===== src/rtl/array_div_pkg.sv =====
// Shared types and helpers for the sequential array divider.
package array_div_pkg;

  typedef enum logic [1:0] {S_IDLE, S_RUN, S_FIX, S_DONE} div_state_t;

  localparam int DEF_N    = 6;
  localparam int DEF_W    = 36;
  localparam int DEF_FRAC = 16;

  // Largest representable value as a w-bit pattern (w <= 64).
  function automatic logic [63:0] sat_max(input int w, input bit s);
    logic [63:0] r;
    r = '0;
    for (int i = 0; i < 64; i++) begin
      if (i < w - int'(s)) r[i] = 1'b1;
    end
    return r;
  endfunction

  // Smallest representable value as a w-bit pattern: 100..0 when signed, 0 otherwise.
  function automatic logic [63:0] sat_min(input int w, input bit s);
    logic [63:0] r;
    r = '0;
    for (int i = 0; i < 64; i++) begin
      if (s && (i == w - 1)) r[i] = 1'b1;
    end
    return r;
  endfunction

endpackage


===== src/rtl/div_iter_lane.sv =====
// One radix-2 restoring divider lane: iteration step, sign fix-up and saturation.
module div_iter_lane
  import array_div_pkg::*;
#(
  parameter int W      = DEF_W,
  parameter int FRAC   = DEF_FRAC,
  parameter bit SIGNED = 1'b1
) (
  input  logic         clk,
  input  logic         reset_n,
  input  logic         load,
  input  logic         step,
  input  logic         fix,
  input  logic         div0,
  input  logic [W-1:0] dividend,
  input  logic         divisor_neg,
  input  logic [W-1:0] divisor_mag,
  output logic [W-1:0] quotient,
  output logic         ovf
);

  localparam int QB = W + FRAC;
  localparam logic [W-1:0]  MAXV    = W'(sat_max(W, SIGNED));
  localparam logic [W-1:0]  MINV    = W'(sat_min(W, SIGNED));
  localparam logic [QB-1:0] MAX_EXT = QB'(MAXV);
  localparam logic [QB-1:0] MIN_EXT = QB'(MINV);

  logic [W-1:0]  rem;
  logic [QB-1:0] acc;
  logic          neg;

  logic          dvd_neg;
  logic [W-1:0]  dvd_mag;
  logic [W:0]    rem_sh;
  logic          ge;
  logic [W-1:0]  diff;
  logic          too_big;
  logic [W-1:0]  fix_q;
  logic          fix_ovf;

  // The W-bit unsigned magnitude of -2^(W-1) is exactly 2^(W-1), so no extra bit is kept.
  assign dvd_neg = SIGNED && dividend[W-1];
  assign dvd_mag = dvd_neg ? (~dividend + 1'b1) : dividend;

  assign rem_sh = {rem, acc[QB-1]};
  assign ge     = rem_sh >= {1'b0, divisor_mag};
  assign diff   = rem_sh[W-1:0] - divisor_mag;

  // acc holds the numerator on load and the quotient magnitude once iteration is over.
  assign too_big = neg ? (acc > MIN_EXT) : (acc > MAX_EXT);

  always_comb begin
    fix_q   = '0;
    fix_ovf = 1'b0;
    if (div0) begin
      if (acc != '0) fix_q = neg ? MINV : MAXV;
    end else if (too_big) begin
      fix_q   = neg ? MINV : MAXV;
      fix_ovf = 1'b1;
    end else begin
      fix_q = neg ? (~acc[W-1:0] + 1'b1) : acc[W-1:0];
    end
  end

  always_ff @(posedge clk or negedge reset_n) begin
    if (!reset_n) begin
      rem      <= '0;
      acc      <= '0;
      neg      <= 1'b0;
      quotient <= '0;
      ovf      <= 1'b0;
    end else if (load) begin
      rem <= '0;
      acc <= {dvd_mag, {FRAC{1'b0}}};
      neg <= dvd_neg ^ divisor_neg;
    end else if (step) begin
      rem <= ge ? diff : rem_sh[W-1:0];
      acc <= {acc[QB-2:0], ge};
    end else if (fix) begin
      quotient <= fix_q;
      ovf      <= fix_ovf;
    end
  end

endmodule


===== src/rtl/array_div_seq.sv =====
// N-lane sequential fixed-point divider sharing one divisor, with valid/ready on both sides.
module array_div_seq
  import array_div_pkg::*;
#(
  parameter int N      = DEF_N,
  parameter int W      = DEF_W,
  parameter int FRAC   = DEF_FRAC,
  parameter bit SIGNED = 1'b1
) (
  input  logic                clk,
  input  logic                reset_n,
  input  logic                in_valid,
  output logic                in_ready,
  input  logic [W-1:0]        divisor,
  input  logic [N-1:0][W-1:0] dividends,
  output logic                out_valid,
  input  logic                out_ready,
  output logic [N-1:0][W-1:0] quotients,
  output logic                div0,
  output logic [N-1:0]        ovf
);

  localparam int QB = W + FRAC;
  localparam int CW = (QB > 1) ? $clog2(QB) : 1;

  div_state_t   state;
  logic [CW-1:0] cnt;
  logic [W-1:0] dvs_mag;
  logic         div0_job;

  logic         accept;
  logic         dvs_neg_in;
  logic [W-1:0] dvs_mag_in;
  logic         dvs_zero;

  assign in_ready   = reset_n & ((state == S_IDLE) | ((state == S_DONE) & out_ready));
  assign accept     = in_valid & in_ready;
  assign dvs_neg_in = SIGNED && divisor[W-1];
  assign dvs_mag_in = dvs_neg_in ? (~divisor + 1'b1) : divisor;
  assign dvs_zero   = (divisor == '0);

  // A zero divisor bypasses iteration; the lanes saturate from the dividend sign alone.
  always_ff @(posedge clk or negedge reset_n) begin
    if (!reset_n) begin
      state     <= S_IDLE;
      cnt       <= '0;
      dvs_mag   <= '0;
      div0_job  <= 1'b0;
      div0      <= 1'b0;
      out_valid <= 1'b0;
    end else begin
      case (state)
        S_IDLE: begin
          if (in_valid) state <= dvs_zero ? S_FIX : S_RUN;
        end
        S_RUN: begin
          cnt <= cnt - 1'b1;
          if (cnt == '0) state <= S_FIX;
        end
        S_FIX: begin
          out_valid <= 1'b1;
          div0      <= div0_job;
          state     <= S_DONE;
        end
        S_DONE: begin
          if (out_ready) begin
            out_valid <= 1'b0;
            if (in_valid) state <= dvs_zero ? S_FIX : S_RUN;
            else          state <= S_IDLE;
          end
        end
        default: state <= S_IDLE;
      endcase
      if (accept) begin
        dvs_mag  <= dvs_mag_in;
        div0_job <= dvs_zero;
        cnt      <= CW'(QB - 1);
      end
    end
  end

  for (genvar i = 0; i < N; i++) begin : g_lane
    div_iter_lane #(
      .W      (W),
      .FRAC   (FRAC),
      .SIGNED (SIGNED)
    ) u_lane (
      .clk         (clk),
      .reset_n     (reset_n),
      .load        (accept),
      .step        (state == S_RUN),
      .fix         (state == S_FIX),
      .div0        (div0_job),
      .dividend    (dividends[i]),
      .divisor_neg (dvs_neg_in),
      .divisor_mag (dvs_mag),
      .quotient    (quotients[i]),
      .ovf         (ovf[i])
    );
  end

endmodule


===== config.mk =====
export PLATFORM = ihp-sg13g2
export DESIGN_NAME = array_div_seq
export DESIGN_NICKNAME = d
export VERILOG_FILES = /design/src/rtl/array_div_pkg.sv /design/src/rtl/div_iter_lane.sv /design/src/rtl/array_div_seq.sv
export SDC_FILE = /design/constraint.sdc
export NUM_CORES = 2
export LEC_CHECK = 0
export BUFFER_PORTS_ARGS = -buffer_cell sg13g2_buf_2
export CORE_AREA = 22 22 539 542
export CTS_BUF_LIST = sg13g2_buf_4 sg13g2_buf_8 sg13g2_buf_16
export DETAILED_ROUTE_END_ITERATION = 10
export DIE_AREA = 0 0 561 564
export PLACE_DENSITY = 0.61
export SKIP_LAST_GASP = 1
export SLEW_MARGIN = 20
export SYNTH_ARGS = -nofsm -noshare
export SYNTH_HDL_FRONTEND = slang
export SYNTH_SLANG_ARGS = --single-unit

===== constraint.sdc =====
create_clock -name clk -period 12.8 [get_ports clk]
set_clock_uncertainty 0.15 [all_clocks]
set_input_delay 3.84 -clock clk [delete_from_list [all_inputs] [get_ports clk]]
set_output_delay 3.84 -clock clk [all_outputs]
set_load 0.02 [all_outputs]

==> flow_summary.json <==
{
  "gp_congestion": 0.532,
  "r2r-end": "g_lane[2].u_lane.rem[21]",
  "vias": 53025,
  "grt_max_degree": 17,
  "rsz0062_at_grt": "no",
  "clkTransAtPathRegs_ns": 0.03,
  "syn-num-nets": 7926,
  "synth_most_common_cell": "o21ai_1",
  "switchingPower_mw": 5.80,
  "num_rows": 137,
  "whs_path_depth": 2,
  "p_comb_share_pct": 46.2,
  "finalCritPeriodShare_pct": 65.6,
  "cts_sinks": 803,
  "coreArea_um2": 267000,
  "cp.arrival_ns": 4.41,
  "required_ns": 8.81,
  "numPortBuffers": 480,
  "cap_violations": 0,
  "path_common_cell": "buf_2",
  "worst_setup_path_end_kind": "output port",
  "crit_slowest_cell": "and2_1",
  "setup_viol": 0,
  "yosys_warnings": 1,
  "worst-path-max-fanout": 3,
  "synth_area_per_cell_um2": 13.5,
  "placed_cell_area_um2": 105000,
  "r2r_cells": 20,
  "ctsResizeCount": 0,
  "initial_utilization_pct": 38.8,
  "dpl.hpwl_mm": 204,
  "postCtsSetupBuffers": 0,
  "hold_violations": 0,
  "whs_endpoint": "g_lane[5].u_lane.quotient[12]",
  "setup.worst_path.class": "in2out",
  "cts_buffers": 118,
  "die_h_um": 564,
  "path_cells": "buf_2, nand3_1, o21ai_1, and2_1, buf_2",
  "ant_nets": 0,
  "status": "complete, but fails checks",
  "grt_pass1_wl_mm": 378,
  "grt_pass1_vias": 52657,
  "die_w_um": 561,
  "clk_latency_ns": 0.42,
  "cts_tree": "done",
  "ys_types": 38,
  "leakagePower_nw": 10300,
  "drt-initial-drc-count": 2897,
  "dieArea_um2": 316000,
  "nWellTaps": 0,
  "antenna_found_initial": 8,
  "period_needed_ns": 8.40,
  "synth_common_cells": "o21ai_1, buf_1, dfrbpq_1, nand2_1, inv_1",
  "synth_cells": 7670,
  "clkPwrFrac_pct": 15.2,
  "netlist_area_um2": 104000,
  "cts_max_level": 4,
  "clk_path_buf_depth": 3,
  "wl_mm": 253,
  "grt.overflow.total": 0,
  "viasPerCell": 6.63,
  "grt.total_usage_pct": 9.97,
  "switching_share_pct": 38.6,
  "area_delta_synth_final_pct": 6.71,
  "ioPinCount": 481,
  "drc_errors": 0,
  "relSlewSlack_pct": 62.0,
  "fin_tns_setup_ns": 0,
  "ys.flop_type": "dfrbpq_1",
  "drt-pass1-iter-count": 5,
  "regToRegStartpoint": "dvs_mag[12]",
  "drive_gt1_share_pct": 8.83,
  "hold_buffers": 0,
  "stdcell_area_um2": 111000,
  "violations": "fanout limit",
  "report.final.slew_viol_count": 0,
  "p_int_mw": 9.24,
  "yosysTopAreaCellShare_pct": 37.9,
  "worst_ir_drop_vdd_mv": 4.72,
  "fmax_mhz": 119,
  "drt-wirelength-per-cell_um": 31.7,
  "drv_fanout": 1,
  "synth-seq-area-share_pct": 37.9,
  "power_density_nw_per_um2": 136,
  "diodes": 0,
  "hp-class": "reg2reg",
  "ys_ff_latch": 803,
  "worst_path_largest_cell_delay_ns": 0.15,
  "clockRootBuffer": "buf_16",
  "synth_top_cell_by_area": "dfrbpq_1",
  "nets": 8246,
  "tightestPinTransition_ns": 0.953,
  "pwr-share-seq_pct": 38.6,
  "cp-start-kind": "input port",
  "hold_start": "g_lane[5].u_lane.quotient[12]",
  "synth_area_leaders": "dfrbpq_1, o21ai_1, xnor2_1",
  "r2r_setup_slack_ns": 7.80
}
==> critical path, delay by kind of cell <==
| kind | cells | cell delay (ns) |
|---|---|---|
| AO/OA/AOI/OAI | 1 | 0.06 |
| buffers and inverters | 2 | 0.24 |
| AND/OR/NAND/NOR | 2 | 0.27 |
==> kinds of logic (layout without fill, tap and decap cells) <==
family	Yosys count	after routing	share of synthesized area (%)
AOI/OAI and AO/OA	1985	1985	18.8
and+or+nand+nor	2619	2619	22.3
DFF	803	803	37.9
xor gates and xnor gates	693	693	9.69
muxes	5	5	0.0874
buffers and inverters	1565	1895	11.2
==> cell usage in the layout (no fill, tap or decap), types with 130 or more instances in the layout <==
| cell type | netlist | layout |
|---|---|---|
| dfrbpq_1 | 803 | 803 |
| buf_2 | 80 | 480 |
| nor2_1 | 550 | 550 |
| nor3_1 | 211 | 211 |
| a21oi_1 | 340 | 340 |
| buf_16 | 0 | 130 |
| inv_1 | 552 | 552 |
| buf_1 | 809 | 728 |
| xnor2_1 | 500 | 500 |
| xor2_1 | 193 | 193 |
| o21ai_1 | 1029 | 1029 |
| a22oi_1 | 470 | 470 |
| nand2_1 | 671 | 671 |
| nand2b_1 | 243 | 243 |
| nand3_1 | 298 | 298 |
==> worst max-delay path by stage <==
stage                         start       end  slack [ns]  depth (start not counted)
after floorplan           out_ready  in_ready        4.62                          4
after global placement    out_ready  in_ready        4.33                          5
after detailed placement    reset_n  in_ready        4.36                          3
after CTS                   reset_n  in_ready        4.36                          3
after global routing      out_ready  in_ready        4.34                          5
final                     out_ready  in_ready        4.40                          5
==> final cells by class <==
| class | instances | area, µm² |
|---|---|---|
| clock buffer | 130 | 5900 |
| fill | 16803 | 157000 |
| inverter | 556 | 3030 |
| multi-input combinational | 5302 | 52800 |
| sequential | 803 | 39300 |
| timing repair buffer | 1209 | 9650 |
==> sequential cells by signal, summed over array words and instances (netlist names), 2 cells and up <==
name                    cells
cnt                         6
dvs_mag                    36
g_lane.u_lane.acc         312
g_lane.u_lane.neg           6
g_lane.u_lane.ovf           6
g_lane.u_lane.quotient    216
g_lane.u_lane.rem         216
state                       2
==> per-layer routing <==
| metal | wire (µm) | share of wire [%] | up-vias | global-route usage (%) |
|---|---|---|---|---|
| Metal4 | 8310 | 3.3 | 20 | 0.507 |
| Metal3 | 120000 | 48 | 1143 | 17.2 |
| Metal2 | 124000 | 49 | 25031 | 22.6 |
| Metal1 | - | - | 26831 | - |
| Metal5 | 278 | 0.11 | - | 0.0235 |
==> power groups by stage <==
stage	Sequential, mW	Combinational (mW)	Clock, mW
2_1_floorplan	5.40	5.67	0
3_3_place_gp	5.82	6.76	0
3_5_place_dp	5.84	6.88	0
4_1_cts	5.82	6.92	2.30
5_1_grt	5.93	7.74	2.40
6_report	5.82	6.95	2.29
==> per-stage QoR <==
| stage | setup slack (ns) | util [%] | power, mW | cells | hold slack, ns |
|---|---|---|---|---|---|
| 6_report | 4.40 | 41.4 | 15.1 | 8000 | 0.144 |
| 4_1_cts | 4.36 | 41.4 | 15.0 | 7999 | 0.114 |
| 3_3_place_gp | 4.33 | 39.2 | 12.6 | 7869 | 0.124 |
| 5_1_grt | 4.34 | 41.4 | 16.1 | 8000 | 0.0131 |
| 3_5_place_dp | 4.36 | 39.2 | 12.7 | 7869 | 0.137 |
| 2_1_floorplan | 4.62 | - | 11.1 | 7670 | 0.113 |
Note: power is estimated with default switching activity, not from simulation.
